### src/rtl/rv32_fetch_unit.sv
// rv32_fetch_unit: owns the PC, issues credit-limited word-aligned imem requests and
// buffers in-order responses in a DEPTH-entry queue; redirect reloads PC and flushes.
module rv32_fetch_unit #(
    parameter logic [31:0] RESET_PC = 32'h0000_0000,
    parameter int          DEPTH    = 2
) (
    input  logic        clk,
    input  logic        resetn,
    input  logic        redirect_valid,
    input  logic [31:0] redirect_pc,
    output logic        imem_req_valid,
    input  logic        imem_req_ready,
    output logic [31:0] imem_req_addr,
    input  logic        imem_rsp_valid,
    input  logic [31:0] imem_rsp_data,
    output logic        instr_valid,
    input  logic        instr_ready,
    output logic [31:0] instr,
    output logic [31:0] instr_pc
);
    localparam int AW = $clog2(DEPTH);
    localparam logic [AW:0] ONE = {{AW{1'b0}}, 1'b1};
    localparam logic [AW+1:0] DEPTH_W = DEPTH[AW+1:0];

    logic [31:0] pc;
    logic [31:0] q_pc [DEPTH];
    logic [31:0] q_data [DEPTH];
    logic [AW:0] rd_ptr, fill_ptr, alloc_ptr;
    logic [AW:0] inflight, drop, filled;
    logic [AW+1:0] used;
    logic pop, acc, keep;

    // Unfilled slots are exactly the non-dropped in-flight requests, so credit is
    // in-flight requests plus filled slots; a same-cycle pop returns its slot early.
    assign filled = fill_ptr - rd_ptr;
    assign pop = instr_valid && instr_ready;
    assign used = {1'b0, inflight} + {1'b0, filled} - {{(AW+1){1'b0}}, pop};
    assign imem_req_valid = (used < DEPTH_W) && !redirect_valid;
    assign imem_req_addr = pc;
    assign acc = imem_req_valid && imem_req_ready;
    assign keep = imem_rsp_valid && (drop == '0);
    assign instr_valid = rd_ptr != fill_ptr;
    assign instr = q_data[rd_ptr[AW-1:0]];
    assign instr_pc = q_pc[rd_ptr[AW-1:0]];

    always_ff @(posedge clk or negedge resetn) begin
        if (!resetn) begin
            pc <= RESET_PC;
            rd_ptr <= '0;
            fill_ptr <= '0;
            alloc_ptr <= '0;
            inflight <= '0;
            drop <= '0;
        end else if (redirect_valid) begin
            pc <= {redirect_pc[31:2], 2'b00};
            rd_ptr <= '0;
            fill_ptr <= '0;
            alloc_ptr <= '0;
            inflight <= inflight - {{AW{1'b0}}, imem_rsp_valid};
            drop <= inflight - {{AW{1'b0}}, imem_rsp_valid};
        end else begin
            if (acc) begin
                pc <= pc + 32'd4;
                alloc_ptr <= alloc_ptr + ONE;
            end
            if (pop) rd_ptr <= rd_ptr + ONE;
            if (keep) fill_ptr <= fill_ptr + ONE;
            if (imem_rsp_valid && drop != '0) drop <= drop - ONE;
            inflight <= inflight + {{AW{1'b0}}, acc} - {{AW{1'b0}}, imem_rsp_valid};
        end
    end

    always_ff @(posedge clk) begin
        if (acc) q_pc[alloc_ptr[AW-1:0]] <= pc;
        if (keep) q_data[fill_ptr[AW-1:0]] <= imem_rsp_data;
    end
endmodule

### config.mk
export PLATFORM = ihp-sg13g2
export DESIGN_NAME = rv32_fetch_unit
export DESIGN_NICKNAME = d
export VERILOG_FILES = /design/src/rtl/rv32_fetch_unit.sv
export SDC_FILE = /design/constraint.sdc
export NUM_CORES = 1
export LEC_CHECK = 0
export ABC_AREA = 1
export ABC_CLOCK_PERIOD_IN_PS = 2550
export BUFFER_PORTS_ARGS = -buffer_cell sg13g2_buf_2
export CORE_MARGIN = 20
export CORE_UTILIZATION = 47
export DETAILED_ROUTE_END_ITERATION = 10
export PLACE_DENSITY = 0.8
export REMOVE_ABC_BUFFERS = 1
export SYNTH_ARGS = -nofsm -noshare
export SYNTH_HDL_FRONTEND = slang
export SYNTH_SLANG_ARGS = --single-unit
### constraint.sdc
create_clock -name clk -period 2.55 [get_ports clk]
set_clock_uncertainty 0.15 [all_clocks]
set_input_delay 0.1275 -clock clk [delete_from_list [all_inputs] [get_ports clk]]
set_output_delay 0.1275 -clock clk [all_outputs]
set_load 0.02 [all_outputs]
### ihp-sg13g2_excerpts/config.mk
# Some lines of ihp-sg13g2/config.mk
# A value set with ?= is a default, which the design's own settings replace.
export DONT_USE_CELLS += \
sg13g2_lgcp_1 \
sg13g2_sighold \
sg13g2_slgcp_1 \
sg13g2_dfrbp_2
export CORE_MARGIN ?= 17.5
export PLACE_DENSITY ?= 0.65
export MIN_ROUTING_LAYER    ?= Metal2
export MAX_ROUTING_LAYER    ?= Metal5
### ihp-sg13g2_excerpts/tech.lef
# Some lines of ihp-sg13g2/lef/sg13g2_tech.lef
LAYER Metal1
  TYPE ROUTING ;
  DIRECTION HORIZONTAL ;
  PITCH 0.42 ;
  WIDTH 0.16 ;
END Metal1
LAYER Metal2
  TYPE ROUTING ;
  DIRECTION VERTICAL ;
  PITCH 0.48 ;
  WIDTH 0.20 ;
END Metal2
LAYER Metal3
  TYPE ROUTING ;
  DIRECTION HORIZONTAL ;
  PITCH 0.42 ;
  WIDTH 0.20 ;
END Metal3
LAYER Metal4
  TYPE ROUTING ;
  DIRECTION VERTICAL ;
  PITCH 0.48 ;
  WIDTH 0.20 ;
END Metal4
LAYER Metal5
  TYPE ROUTING ;
  DIRECTION HORIZONTAL ;
  PITCH 0.42 ;
  WIDTH 0.20 ;
END Metal5
# Some lines of ihp-sg13g2/lef/sg13g2_stdcell.lef
SITE CoreSite
  CLASS CORE ;
  SIZE 0.48 BY 3.78 ;
END CoreSite
### ihp-sg13g2_excerpts/setRC.tcl
# Some lines of ihp-sg13g2/setRC.tcl
# Resistance in kohm and capacitance in pF, per um of wire. Final timing uses extracted values instead.
set_layer_rc -layer Metal2 -resistance 2.53519E-03 -capacitance 1.69121E-04
set_layer_rc -layer Metal3 -resistance 1.54329E-03 -capacitance 1.82832E-04
set_layer_rc -layer Metal4 -resistance 6.31424E-04 -capacitance 1.66454E-04
set_layer_rc -layer Metal5 -resistance 6.84051E-04 -capacitance 8.57431E-05
set_wire_rc -signal -resistance 2.07259E-03 -capacitance 1.73072E-04
set_wire_rc -clock -resistance 2.48603E-03 -capacitance 1.44812E-04
### ihp-sg13g2_excerpts/cells.lib
/* Excerpt of the cell library that the flow read, with its values unchanged. It holds, for a
   selection of cell families, the type with the most instances after synthesis of the first run.
   Some cells of the worst setup path after layout of the first run are included. Delay tables are
   given for some arcs of that path. Everything else is left out. */
/* ihp-sg13g2/lib/sg13g2_stdcell_typ_1p20V_25C.lib */
library (sg13g2_stdcell_typ_1p20V_25C) {
  delay_model : table_lookup;
  capacitive_load_unit (1,pf);
  leakage_power_unit : "1pW";
  time_unit : "1ns";
  voltage_unit : "1V";
  input_threshold_pct_fall : 50;
  input_threshold_pct_rise : 50;
  nom_temperature : 25;
  nom_voltage : 1.2;
  output_threshold_pct_fall : 50;
  output_threshold_pct_rise : 50;
  slew_lower_threshold_pct_fall : 20;
  slew_lower_threshold_pct_rise : 20;
  slew_upper_threshold_pct_fall : 80;
  slew_upper_threshold_pct_rise : 80;
  operating_conditions (sg13g2_stdcell_typ_1p20V_25C) {
    process : 1;
    temperature : 25;
    voltage : 1.2;
  }
  lu_table_template (TIMING_DELAY_7x7ds1) {
    variable_1 : input_net_transition;
    variable_2 : total_output_net_capacitance;
  }
  cell (sg13g2_buf_1) {
    area : 7.2576;
    pin (X) {
      direction : "output";
      function : "A";
      timing () {
        related_pin : "A";
        timing_sense : positive_unate;
        timing_type : combinational;
        cell_rise (TIMING_DELAY_7x7ds1) {
          index_1 ("0.0186, 0.0966, 0.174, 0.3294, 0.6408, 1.263, 2.5074");
          index_2 ("0.001, 0.0234, 0.039, 0.0648, 0.108, 0.18, 0.3");
          values ( \
            "0.0497009, 0.115315, 0.158891, 0.230819, 0.350969, 0.551218, 0.884669", \
            "0.0829743, 0.149228, 0.192875, 0.26469, 0.385024, 0.585176, 0.91895", \
            "0.103788, 0.170779, 0.214343, 0.286279, 0.406452, 0.606907, 0.940268", \
            "0.132908, 0.202704, 0.246186, 0.317797, 0.437829, 0.63809, 0.971759", \
            "0.172056, 0.249008, 0.292117, 0.363637, 0.483223, 0.683356, 1.01661", \
            "0.224761, 0.315172, 0.358203, 0.429152, 0.5489, 0.747993, 1.08054", \
            "0.295565, 0.406667, 0.45348, 0.525325, 0.64542, 0.845755, 1.1786" \
          );
        }
      }
    }
    pin (A) {
      direction : "input";
      capacitance : 0.00226339;
    }
  }
  cell (sg13g2_dfrbpq_1) {
    area : 48.9888;
    cell_leakage_power : 510.516;
    pin (Q) {
      direction : "output";
      function : "IQ";
      timing () {
        related_pin : "CLK";
        timing_sense : non_unate;
        timing_type : rising_edge;
        cell_rise (TIMING_DELAY_7x7ds1) {
          index_1 ("0.0186, 0.0966, 0.174, 0.3294, 0.6408, 1.263, 2.5074");
          index_2 ("0.001, 0.0234, 0.039, 0.0648, 0.108, 0.18, 0.3");
          values ( \
            "0.156312, 0.221556, 0.264872, 0.336742, 0.456284, 0.655461, 0.98727", \
            "0.193883, 0.259702, 0.303134, 0.374646, 0.494267, 0.693571, 1.02603", \
            "0.219552, 0.28525, 0.328671, 0.400172, 0.519756, 0.718981, 1.05283", \
            "0.258003, 0.323679, 0.367198, 0.438686, 0.558207, 0.75734, 1.0894", \
            "0.313349, 0.378983, 0.422406, 0.494019, 0.613563, 0.812697, 1.14462", \
            "0.389671, 0.455303, 0.498808, 0.570266, 0.689911, 0.889149, 1.22102", \
            "0.492522, 0.55849, 0.601935, 0.673454, 0.793027, 0.992345, 1.32417" \
          );
        }
      }
    }
    pin (CLK) {
      direction : "input";
      capacitance : 0.00276968;
    }
    pin (D) {
      direction : "input";
      capacitance : 0.00141962;
    }
    pin (RESET_B) {
      direction : "input";
      capacitance : 0.00508666;
    }
    ff (IQ,IQN) {
      clear : "RESET_B'";
      clocked_on : "CLK";
      next_state : "D";
    }
  }
  cell (sg13g2_inv_1) {
    area : 5.4432;
    cell_leakage_power : 63.0032;
    pin (Y) {
      direction : "output";
      function : "!(A)";
    }
    pin (A) {
      direction : "input";
      capacitance : 0.00286745;
    }
  }
  cell (sg13g2_mux2_1) {
    area : 18.144;
    cell_leakage_power : 246.339;
    pin (X) {
      direction : "output";
      function : "(!S*A0)+(S*A1)";
    }
    pin (A0) {
      direction : "input";
      capacitance : 0.00278055;
    }
    pin (A1) {
      direction : "input";
      capacitance : 0.00288461;
    }
    pin (S) {
      direction : "input";
      capacitance : 0.00505031;
    }
  }
  cell (sg13g2_nand2_1) {
    area : 7.2576;
    cell_leakage_power : 81.2456;
    pin (Y) {
      direction : "output";
      function : "!(A*B)";
    }
    pin (A) {
      direction : "input";
      capacitance : 0.00288593;
    }
    pin (B) {
      direction : "input";
      capacitance : 0.00297812;
    }
  }
  cell (sg13g2_nand4_1) {
    area : 10.8864;
    pin (Y) {
      direction : "output";
      function : "!(A*B*C*D)";
      timing () {
        related_pin : "D";
        timing_sense : negative_unate;
        timing_type : combinational;
        cell_fall (TIMING_DELAY_7x7ds1) {
          index_1 ("0.0186, 0.0966, 0.174, 0.3294, 0.6408, 1.263, 2.5074");
          index_2 ("0.001, 0.0234, 0.039, 0.0648, 0.108, 0.18, 0.3");
          values ( \
            "0.0829563, 0.26089, 0.383439, 0.585524, 0.924268, 1.4886, 2.429", \
            "0.108794, 0.289985, 0.412895, 0.615797, 0.954387, 1.51909, 2.45905", \
            "0.1265, 0.313436, 0.436884, 0.639755, 0.978807, 1.54337, 2.48389", \
            "0.15249, 0.354015, 0.480567, 0.684932, 1.02435, 1.58912, 2.53059", \
            "0.187634, 0.422377, 0.557601, 0.77073, 1.11463, 1.68012, 2.62139", \
            "0.228723, 0.531543, 0.685669, 0.918641, 1.28188, 1.86062, 2.80524", \
            "0.284925, 0.693449, 0.885356, 1.15815, 1.56272, 2.18255, 3.1595" \
          );
        }
      }
    }
    pin (A) {
      direction : "input";
      capacitance : 0.00287103;
    }
    pin (B) {
      direction : "input";
      capacitance : 0.00301034;
    }
    pin (C) {
      direction : "input";
      capacitance : 0.00302907;
    }
    pin (D) {
      direction : "input";
      capacitance : 0.00299934;
    }
  }
  cell (sg13g2_o21ai_1) {
    area : 9.072;
    cell_leakage_power : 126.64;
    pin (Y) {
      direction : "output";
      function : "!((A1+A2)*B1)";
    }
    pin (A1) {
      direction : "input";
      capacitance : 0.00337155;
    }
    pin (A2) {
      direction : "input";
      capacitance : 0.0033406;
    }
    pin (B1) {
      direction : "input";
      capacitance : 0.00320963;
    }
  }
}
# Word-level counts from Yosys, hierarchy flattened
# Memory sizes are Yosys's and may differ from the RTL's.
# Index checks and enable logic that the tools add are counted.
# Widths: inputs -> output; s select.
# totals
ramBits,128
wordCells,48
memories,2
regBits,42
# op_classes
muxes,15
add_sub_neg,11
magnitude_cmp,1
eq_ne,1
n_reduce_logical,12
# mem_list
name,words,width,read_ports,rd_clocked_by_memory_dff,wr,line,source
q_data,2,32,1,0,1,27,logic [31:0] q_data [DEPTH];
q_pc,2,32,1,0,1,26,logic [31:0] q_pc [DEPTH];
# ops
operator,count
$mux 32,2
$add 32x3->32 const B,1
$mux 2,9
$reduce_bool 2->1,5
$add 2x1->2 const B,3
$logic_and 1x1->1,5
$mux 1,4
$sub 2x1->2,2
$add 2x2->3,1
$lt 3x2->1 const B,1
$sub 3x1->3,1
$add 2x1->2,1
$logic_not 2->1,1
$ne 2x2->1,1
$sub 2x1->2 const B,1
$sub 2x2->2,1
$logic_not 1->1,1

# Longest topological paths before layout
# Gate-level depths: netlist of the first run.
# logic_depth
ltp_word,9
depth_mapped,15

# Least setup slack after synthesis of the first run
# OpenSTA, ideal clock, no wires.
# synth_timing
path_type,reg-to-reg
startpoint,"reg pc[3], in the netlist imem_req_addr[3]"
endpoint,"reg pc[28], in the netlist imem_req_addr[28]"
t_arrival_ns,1.990
synth_period_minus_slack_ns,2.258
slack_ns,0.292
n_path_buf,0
path_stages_with_launch,13
path_cell_list,dfrbpq_1 -> nand2_2 -> nor3_2 -> nand4_1 -> nor3_2 -> nand4_1 -> nor3_2 -> nand4_1 -> nor3_2 -> nand4_1 -> nand2_1 -> nand2_2 -> nand2_2
# synth_between
elab_chain_cells,3
# synth_lines
item,line,source
start: declaration,25,logic [31:0] pc;
start signal: assignment,55,"pc <= {redirect_pc[31:2], 2'b00};"
start signal: assignment,63,pc <= pc + 32'd4;
$add 32x3->32,63,
$mux 32,62,if (acc) begin
$mux 32,54,end else if (redirect_valid) begin
# Every way passes these cells. The select of a mux whose other input is x is not followed.
# A chain may end at the register's enable or synchronous reset.

# Worst setup path in the final report of the first run
# Ends and elaborated chain as after synthesis.

# Cells and area after synthesis of the first run, for the excerpt's cell types
# synth_cell_usage
lib_cell,count,total_area_um2
nand2_1,167,1212.0
dfrbpq_1,163,7985.2
o21ai_1,155,1406.2
inv_1,67,364.7
mux2_1,62,1124.9
buf_1,50,362.9
nand4_1,5,54.4
types not in the excerpt (18),117,1267.4
all cells,786,13777.6

# Cell delays on the worst setup path of the routed design of the first run
# With extracted wires. A load is pins plus wire; the timer also models wire resistance, so a delay can differ from the table's value at that load.
# layout_launch
path_type,reg-to-reg
launch_clk_at_ns,0.3682
# layout_path_arcs
lib_cell,pins,edge_in_out,input_wire_delay_ns,input_transition_ns,fanout,load_cap_pF,arc_delay_ns,out_arrival_ns
dfrbpq_1,CLK->Q,rise->rise,0.0000,0.0247,5,0.0228,0.2226,0.5908
nand2_2,B->Y,rise->fall,0.0000,0.0989,3,0.0218,0.1091,0.7000
nor3_2,C->Y,fall->rise,0.0005,0.0868,5,0.0234,0.1702,0.8706
nand4_1,D->Y,rise->fall,0.0003,0.1798,1,0.0044,0.1558,1.0267
buf_2,A->X,fall->fall,0.0000,0.0964,4,0.0200,0.1231,1.1498
nor3_2,C->Y,fall->rise,0.0004,0.0441,4,0.0170,0.1269,1.2770
nand4_1,B->Y,rise->fall,0.0002,0.1399,1,0.0040,0.1333,1.4106
buf_2,A->X,fall->fall,0.0000,0.0934,2,0.0170,0.1177,1.5283
nor3_2,C->Y,fall->rise,0.0003,0.0397,2,0.0092,0.0902,1.6188
nand4_1,A->Y,rise->fall,0.0001,0.0993,2,0.0104,0.1625,1.7814
nor3_2,C->Y,fall->rise,0.0001,0.1513,2,0.0077,0.1125,1.8940
buf_1,A->X,rise->rise,0.0001,0.1011,8,0.0387,0.1930,2.0871
nand4_1,A->Y,rise->fall,0.0007,0.1631,2,0.0136,0.2107,2.2985
nand2_1,A->Y,fall->rise,0.0002,0.1916,1,0.0087,0.0945,2.3932
nand2_2,A->Y,rise->fall,0.0001,0.0740,1,0.0061,0.0554,2.4487
nand2_2,A->Y,fall->rise,0.0000,0.0397,1,0.0023,0.0275,2.4763
# layout_capture
t_arrival_ns,2.4763
required_time_ns,2.6547
slack_ns,0.1784

==> impl_metrics.toml, run 1 <==
[drt]
drt_drc_violations_left = 0
routedWlPerCell_um = 25.2
route.antenna.remaining_nets = 0
avgViaCountPerCell = 5.45
first_pass_iters = 4
num_vias = 6660
detailedRoute.firstIterationViolations = 257
routed_wirelength_um = 30800

[timing]
setup_viol_count_final = 0
relSlewSlack = 0.865
slew_viol_final = 0
post-route-min-period_ps = 2370
max_fanout_violation_count = 1
timing_worst_slew_pin_value_ps = 339
achievable-frequency_mhz = 422
period_utilization = 0.930
timing_hold_violations_final = 0

[cells_and_area]
nets = 1290
postLayoutCoreUtil = 0.668
area_growth_pct = 37.9
insertedDiodeCount = 0
stdcell_area_mm2 = 0.0190
drive_above_1_share = 0.186

[cts]
clock_sink_count = 163
clkSlewWorstSetupHoldPaths_ps = 30
cts-root-to-sink-buffers = 3
cts_max_level = 5
cts_tree = "done"
cts_root_buffer = "buf_8"
cts_made_buffers = 49
clock_latency_ps = 370

[run]
drv.max_cap_violation_count = 0

[die]
design.core.area_mm2 = 0.0284
fp.dieH_um = 211
ioPinCount = 168
design.die.area_mm2 = 0.0446
dieWidth_um = 211
std_cell_rows = 44
initial_utilization = 0.485
well_tap_count = 0

[setup_path]
critical_path_buf_inv_count = 3
worst_setup_path_start_kind = "flip-flop"
timing.critical_path.max_delay_family = "simple AND/OR/NAND/NOR gates"
worst_ep_arrival_time_ps = 2480
max_stage_delay_ps = 220
worst_ep_required_time_ps = 2650
path_class = "flip-flop to flip-flop"
worstPathMaxFanout = 8
crit_path_end_kind = "flip-flop"
critPathSlowestCell = "dfrbpq_1"
timing.critical_path.cells = "nand2_2, nor3_2, nand4_1, buf_2, nor3_2, nand4_1, buf_2, nor3_2, nand4_1, nor3_2, buf_1, nand4_1, nand2_1, nand2_2, nand2_2"

[logic_synthesis]
fraction_of_the_mapped_netlist_area_in_compound_gates = 0.125
netlist_instances = 786
synth_seq_cells = 163
synth_top_area_cell = "dfrbpq_1"
synthSimpleGateAreaFrac = 0.131
area_of_the_mapped_netlist_mm2 = 0.0138
synth_top_cell_area_share = 0.580
synth.top_cells.by_count = "167 x nand2_1, 163 x dfrbpq_1, 155 x o21ai_1"
yosys.cell_count.top_type = "nand2_1"
ys.flop_type = "dfrbpq_1"
synth_seq_area_share = 0.580
yosys.area_share.xor_xnor = 0.0211
avg_inst_size_synth_um2 = 17.5
synth.yosys.warnings = 1
combinational_family_with_the_most_area_after_synthesis = "simple AND/OR/NAND/NOR gates"
synth.top_cells.by_area = "dfrbpq_1 58%, o21ai_1 10%, nand2_1 8.8%"
netlist-cell-type-count = 25
synth.area.mux_share = 0.0816

[power_and_ir_drop]
ir_worst_vdd_v = 0.00558
total_power_density_per_cell_area_mw_per_mm2 = 556
static-leakage-power_uw = 0.744

[global_route]
overflow = 0
via_count_of_the_first_global_routing_pass = 6913
grt_max_degree = 17
grt_pass1_wl_um = 47000
initial_antenna_violation_count = 0
globalRouteTotalUtil = 0.0909

[placed_design]
dp_hpwl_um = 21800
placed_cell_area_mm2 = 0.0163
io_buffer_count = 161
routabilityCongestion = 0.564

[status]
run_status = "finished with violations"
violations = "fanout limit"

[hold_path]
hold_class = "input port to flip-flop"
==> final timing paths <==
path	slack (ps)	end	cells after the start	startpoint
min reg2reg	130	q_pc[0][2]	2	q_pc[0][2]
max in group asynchronous	1470	imem_req_addr[4]	4	resetn
max reg2reg	180	imem_req_addr[28]	15	imem_req_addr[3]
min	20	q_pc[0][3]	5	imem_req_ready
min in group asynchronous	220	imem_req_addr[23]	2	resetn
max	180	imem_req_addr[28]	15	imem_req_addr[3]
==> registers in the layout, summed over array words and instances (netlist names) <==
register	cells
alloc_ptr	1
drop	2
fill_ptr	2
imem_req_addr	30
inflight	2
q_data	64
q_pc	60
rd_ptr	2
==> tightest hold or removal path, cell delays in order <==
cell and delay, ps:
buf_2 60, nand2_1 60, inv_1 90, nand2_1 100
o21ai_1 70
==> area by class of cell <==
type / instances / area, um^2
Clock buffer: 49 / 1500
Clock inverter: 3 / 16.3
Fill cell: 1312 / 9430
Inverter: 73 / 419
Multi-Input combinational cell: 496 / 4950
Sequential cell: 163 / 7990
Tie cell: 128 / 929
Timing Repair Buffer: 309 / 3190
==> what timing repair did <==
item | in CTS | in global routing
resized for setup | 0 | 0
hold buffers | 71 | 0
setup buffers | 0 | 3
endpoints found under the hold margin | 106 | 0
setup endpoints to repair | 0 | 5
==> cells in the final DEF, fill, tap and decap left out, drive strengths merged, types with 4 or more instances in the layout <==
master,count
buf,287
nand2,170
dfrbpq,163
o21ai,155
tiehi,124
inv,76
dlygate4sd3,71
mux2,62
a22oi,24
xnor2,20
nand3,18
nor2,16
nor3,10
nand3b,5
a21oi,5
nand4,5
tielo,4
==> kinds of logic (layout without fill, tap and decap cells) <==
kind of cell / count (synthesis) / after routing
buf+inv: 125 / 434
xor+xnor: 20 / 20
simple gates: 229 / 229
mux: 62 / 62
other cells: 2 / 128
compound gates: 185 / 185
flops: 163 / 163
==> power breakdown <==
group	total, uW	switching [uW]	internal, uW
logic	2570	1440	1130
clock network	2700	838	1860
registers	5290	398	4890
==> layer usage <==
metal | part of all wire | up-vias | wire length (um) | global-route usage
Metal1 | - | 3495 | - | -
Metal2 | 0.54 | 3001 | 16700 | 0.238
Metal3 | 0.42 | 164 | 13100 | 0.136
Metal4 | 0.032 | 0 | 984 | 0.00188
Metal5 | 0 | - | 0 | 0
==> through the flow <==
stage | hold slack (ps) | power (uW) | std cells | setup TNS [ps] | setup WS, ps
2_1_floorplan | 36.1 | 6820 | 860 | -144520 | -1780
3_3_place_gp | 127 | 7660 | 1095 | 0 | 287
3_5_place_dp | 131 | 7760 | 1095 | 0 | 229
4_1_cts | 2.68 | 10600 | 1218 | 0 | 201
5_1_grt | 30.5 | 11000 | 1221 | -0.693 | -0.693
6_report | 17.1 | 10600 | 1221 | 0 | 178
Power figures use the tool's default switching activity.
==> run 2, diff against run 1 <==
--- a/config.mk
+++ b/config.mk
@@ -8,8 +8,10 @@
 export ABC_AREA = 1
 export ABC_CLOCK_PERIOD_IN_PS = 2550
 export BUFFER_PORTS_ARGS = -buffer_cell sg13g2_buf_2
+export CORE_ASPECT_RATIO = 1.75
 export CORE_MARGIN = 20
 export CORE_UTILIZATION = 47
+export CTS_BUF_LIST = sg13g2_buf_2 sg13g2_buf_4 sg13g2_buf_8
 export DETAILED_ROUTE_END_ITERATION = 10
 export PLACE_DENSITY = 0.8
 export REMOVE_ABC_BUFFERS = 1
==> run 2 against run 1 <==
Against the previous run:
- the flow still finishes with violations (fanout limit)
- non-clock buffer count down 2
- setup slack improved by 28 ps
- clock-buffer cell count did not move
- die area increased by 1.2%
- power decreased by 4.9%
- global-route usage decreased by 0.20 points
- wire length shrank 2.9%
- critical endpoint unchanged
- largest cell class unchanged
==> impl_metrics.toml, run 2 (same netlist as run 1, synthesis figures left out) <==
[placed_design]
placed_cell_area_mm2 = 0.0163
routabilityCongestion = 0.557
dp_hpwl_um = 21900
io_buffer_count = 161
pre_cts_slack_ps = 121

[timing]
max_fanout_violation_count = 1
period_utilization = 0.919
setup_tns_ps = 0
layout_setup_ws_ps = 207
post-route-min-period_ps = 2340
slew_viol_final = 0
timing_hold_violations_final = 0
rsz0062_at_grt = "false"
worst_hold_slack_ps = 6.52
achievable-frequency_mhz = 427
timing_worst_slew_pin_value_ps = 334
relSlewSlack = 0.867
setup_viol_count_final = 0

[setup_path]
worstSetupStartpoint = "imem_req_addr[3]"
crit_path_end_kind = "flip-flop"
worst_setup_path_start_kind = "flip-flop"
r2r_slack_ps = 210
timing.rr.end = "imem_req_addr[28]"
worst_ep_required_time_ps = 2580
path_class = "flip-flop to flip-flop"
worst_ep_arrival_time_ps = 2380
r2r-start = "imem_req_addr[3]"
worstRegToRegCells = 16
worstPathMaxFanout = 8

[drt]
routedWlPerCell_um = 24.5
routed_wirelength_um = 29900
metal3RoutedLength_um = 12100
drt_drc_violations_left = 0
metal2Wirelength_um = 17300
detailedRoute.firstIterationViolations = 313
detailroute.wirelength.metal4_um = 549
route.antenna.remaining_nets = 0
first_pass_iters = 4
avgViaCountPerCell = 5.44
num_vias = 6629

[cts]
cts-root-to-sink-buffers = 3
clock_sink_count = 163
clkSlewWorstSetupHoldPaths_ps = 30
cts_made_buffers = 49
cts_max_level = 5
cts_tree = "done"
clock_latency_ps = 300
cts_root_buffer = "buf_8"

[power_and_ir_drop]
share_comb_of_total_power = 0.255
static-leakage-power_uw = 0.775
internal_portion_of_total_power_uw = 7420
power.switching_fraction = 0.260
total_power_density_per_cell_area_mw_per_mm2 = 540
power.sequential.fraction = 0.526
ir_worst_vdd_v = 0.00598
power_switching_uw = 2610
clock_power_share = 0.218

[cells_and_area]
largest_register_ff_count = 64
area_growth_pct = 35.0
postLayoutCoreUtil = 0.646
layout.cells.most_common_list = "167 x nand2_1, 167 x buf_2, 163 x dfrbpq_1"
drive_above_1_share = 0.189
stdcell_area_mm2 = 0.0186
insertedDiodeCount = 0
nets = 1288

[global_route]
via_count_of_the_first_global_routing_pass = 6838
grt_max_degree = 17
overflow = 0
globalRouteTotalUtil = 0.0888
grt_pass1_wl_um = 46100
initial_antenna_violation_count = 0

[hold_path]
startpoint_of_the_tightest_hold_check_path = "redirect_valid"
hold_class = "input port to flip-flop"
hold_path_end = "fill_ptr[1]"
hold-path-cell-count = 4

[die]
std_cell_rows = 59
design.core.area_mm2 = 0.0288
well_tap_count = 0
fp.dieH_um = 267
dieWidth_um = 169
design.die.area_mm2 = 0.0452
ioPinCount = 168
initial_utilization = 0.478

[run]
drv.max_cap_violation_count = 0

[status]
violations = "fanout limit"
run_status = "finished with violations"
## run 2: cell types whose count changed in the layout (fill, tap and decap cells not counted)
cell / previous run / this run
dlygate4sd3_1: 71 / 66
buf_2: 164 / 167
buf_4: 1 / 2
buf_1: 73 / 72
buf_8: 33 / 49
buf_16: 16 / 0
## run 2: critical path, cell delays in order (launching register included)
cell	delay (ps)
dfrbpq_1	240
nand2_2	100
nor3_2	100
nand4_1	110
buf_2	140
nor3_2	130
nand4_1	140
buf_2	120
nor3_2	150
nand4_1	170
buf_2	130
nor3_2	80
buf_2	160
nand4_1	140
nand2_1	70
nand2_2	50
nand2_2	30
## run 2: worst max-delay path by stage
stage	cells past startpoint	endpoint
after floorplan	11	q_pc[0][10]
after global placement	14	imem_req_addr[28]
after detailed placement	14	imem_req_addr[28]
after CTS	14	imem_req_addr[28]
after global routing	16	imem_req_addr[27]
final	16	imem_req_addr[28]
## run 2: final cells by class
cell class                 count  area, um^2
multi-input combinational    496        4950
tie                          128         929
clock buffer                  49        1160
sequential                   163        7990
clock inverter                 3        16.3
inverter                      73         419
fill                        1379       10200
timing repair buffer         307        3140
## run 2: through the flow
step | total power (uW) | cells
finish | 10000 | 1219
global route | 10500 | 1219
CTS | 10000 | 1217
detailed placement | 7760 | 1099
global placement | 7680 | 1099
floorplan | 6820 | 860
## run 2: what timing repair did
action,in CTS,in global routing
gates resized for setup,0,1
hold buffers,66,0
hold endpoints to repair,101,0
setup buffers,0,2
endpoints found under the setup margin,0,7
## run 2: power groups by stage
stage / combinational (uW) / clock [uW] / sequential [uW]
2_1_floorplan: 1540 / 0 / 5280
3_3_place_gp: 2420 / 0 / 5260
3_5_place_dp: 2470 / 0 / 5290
4_1_cts: 2560 / 2210 / 5270
5_1_grt: 2810 / 2310 / 5350
6_report: 2560 / 2190 / 5280
## run 2: per-layer routing
layer   global-route usage  part of all wire
Metal2               0.243              0.58
Metal3               0.124              0.40
Metal4             0.00159             0.018
Metal5                   0           0.00020
==> run 3, diff against run 2 <==
--- a/config.mk
+++ b/config.mk
@@ -11,7 +11,7 @@
 export CORE_ASPECT_RATIO = 1.75
 export CORE_MARGIN = 20
 export CORE_UTILIZATION = 47
-export CTS_BUF_LIST = sg13g2_buf_2 sg13g2_buf_4 sg13g2_buf_8
+export CTS_BUF_LIST = sg13g2_buf_16
 export DETAILED_ROUTE_END_ITERATION = 10
 export PLACE_DENSITY = 0.8
 export REMOVE_ABC_BUFFERS = 1
==> run 3 against run 2 <==
Against the previous run:
- the run still ends with fanout limit unresolved
- combinational power is essentially flat
- die area did not move
- clock power is 74% higher
- largest cell class unchanged
- highest routed layer unchanged
==> impl_metrics.toml, run 3 (same netlist as run 1, synthesis figures left out) <==
[setup_path]
worst_ep_required_time_ps = 2560
max_stage_delay_ps = 240
worstPathMaxFanout = 8
r2r_slack_ps = 170
worst_setup_path_start_kind = "flip-flop"
critPathSlowestCell = "dfrbpq_1"
worst_ep_arrival_time_ps = 2400
timing.critical_path.cells = "nand2_2, nor3_2, nand4_1, buf_2, nor3_2, nand4_1, buf_2, nor3_2, nand4_1, buf_2, nor3_2, buf_4, nand4_1, nand2_1, nand2_2, nand2_2"
path_class = "flip-flop to flip-flop"
crit_path_end_kind = "flip-flop"

[timing]
timing_hold_violations_final = 0
setup_viol_count_final = 0
slew_viol_final = 0
achievable-frequency_mhz = 419
layout_setup_ws_ps = 166
relSlewSlack = 0.863
period_utilization = 0.935
rsz0062_at_grt = "false"
timing_worst_slew_pin_value_ps = 344
max_fanout_violation_count = 1
post-route-min-period_ps = 2380

[cells_and_area]
nets = 1290
insertedDiodeCount = 0
largest_register_ff_count = 64
layout_commonest_cell = "nand2_1"
area_growth_pct = 42.9
stdcell_area_mm2 = 0.0197
layout.cells.most_common_list = "167 x nand2_1, 166 x buf_2, 163 x dfrbpq_1"
drive_above_1_share = 0.189
nFillCells = 1270

[cts]
cts_root_buffer = "buf_16"
cts_max_level = 5
clock_sink_count = 163
cts_made_buffers = 49
cts_tree = "done"
cts-root-to-sink-buffers = 3
clock_latency_ps = 280
clkSlewWorstSetupHoldPaths_ps = 20

[placed_design]
io_buffer_count = 161
placed_cell_area_mm2 = 0.0163
dp_hpwl_um = 21900
routabilityCongestion = 0.557
pre_cts_slack_ps = 121

[global_route]
overflow = 0
grt_max_degree = 17
via_count_of_the_first_global_routing_pass = 6838
initial_antenna_violation_count = 0
grt_pass1_wl_um = 47100
globalRouteTotalUtil = 0.0914

[die]
initial_utilization = 0.478
design.die.area_mm2 = 0.0452
design.core.area_mm2 = 0.0288
well_tap_count = 0
dieWidth_um = 169
std_cell_rows = 59
fp.dieH_um = 267
ioPinCount = 168

[status]
run_status = "finished with violations"
violations = "fanout limit"

[hold_path]
hold_class = "input port to flip-flop"

[power_and_ir_drop]
ir_worst_vdd_v = 0.0268
power_uw = 11700
static-leakage-power_uw = 0.748
total_power_density_per_cell_area_mw_per_mm2 = 593

[drt]
routedWlPerCell_um = 25.2
num_vias = 6815
drt_drc_violations_left = 0
route.antenna.remaining_nets = 0
avgViaCountPerCell = 5.58
detailedRoute.firstIterationViolations = 358
first_pass_iters = 4
routed_wirelength_um = 30700

[run]
drv.max_cap_violation_count = 0
## run 3: cell count changes in the layout (fill, tap and decap cells not counted)
cell and change:
buf_1 +2, buf_2 -1, buf_8 -49, buf_16 +49, buf_4 +1
## run 3: critical path, delay by kind of cell (launching register included)
family | cells | cell delay (ps)
simple gates | 12 | 1340
buf+inv | 4 | 530
flops | 1 | 240
## run 3: where the power goes
group	switching (uW)	total (uW)	internal, uW
Combinational	1450	2580	1130
Clock	1010	3800	2780
Sequential	395	5290	4890
## run 3: path summary, 6_finish.rpt
check                                       from                end  cells after the start
worst min register to register       q_pc[0][31]        q_pc[0][31]                      2
worst max-delay path            imem_req_addr[3]  imem_req_addr[28]                     16
max in group asynchronous                 resetn   imem_req_addr[2]                      3
min in group asynchronous                 resetn  imem_req_addr[14]                      2
worst max register to register  imem_req_addr[3]  imem_req_addr[28]                     16
worst min-delay path              redirect_valid        fill_ptr[1]                      4
## run 3: layout make-up
cell class              count  area [um^2]  area share
clock inverters             3         16.3    0.000829
inverters                  73          419      0.0213
clock buffers              49         2220       0.113
repair buffers            309         3160       0.161
tie cells                 128          929      0.0472
multi-input cells         496         4950       0.251
flip-flops and latches    163         7990       0.406
## run 3: layer usage
| metal | global-route usage | wire [um] | share of wire |
|---|---|---|---|
| Metal2 | 0.255 | 17600 | 0.57 |
| Metal3 | 0.124 | 12200 | 0.40 |
| Metal4 | 0.00159 | 961 | 0.031 |
| Metal5 | 0 | 13 | 0.00042 |
## run 3: per-stage QoR
step / setup TNS [ps] / std cells / utilization / hold WS (ps)
final: 0 / 1221 / 0.684 / 33.0
after floorplan: -144520 / 860 / - / 36.1
after CTS: 0 / 1217 / 0.682 / 24.2
after global placement: 0 / 1099 / 0.567 / 127
after global routing: 0 / 1221 / 0.684 / 58.8
after detailed placement: 0 / 1099 / 0.567 / 131
## run 3: what timing repair did
action                                  4_1_cts  5_1_grt
resized for setup                             0        2
hold buffers                                 66        0
endpoints found under the hold margin       100        0
endpoints found under the setup margin        0        7
setup buffers                                 0        4
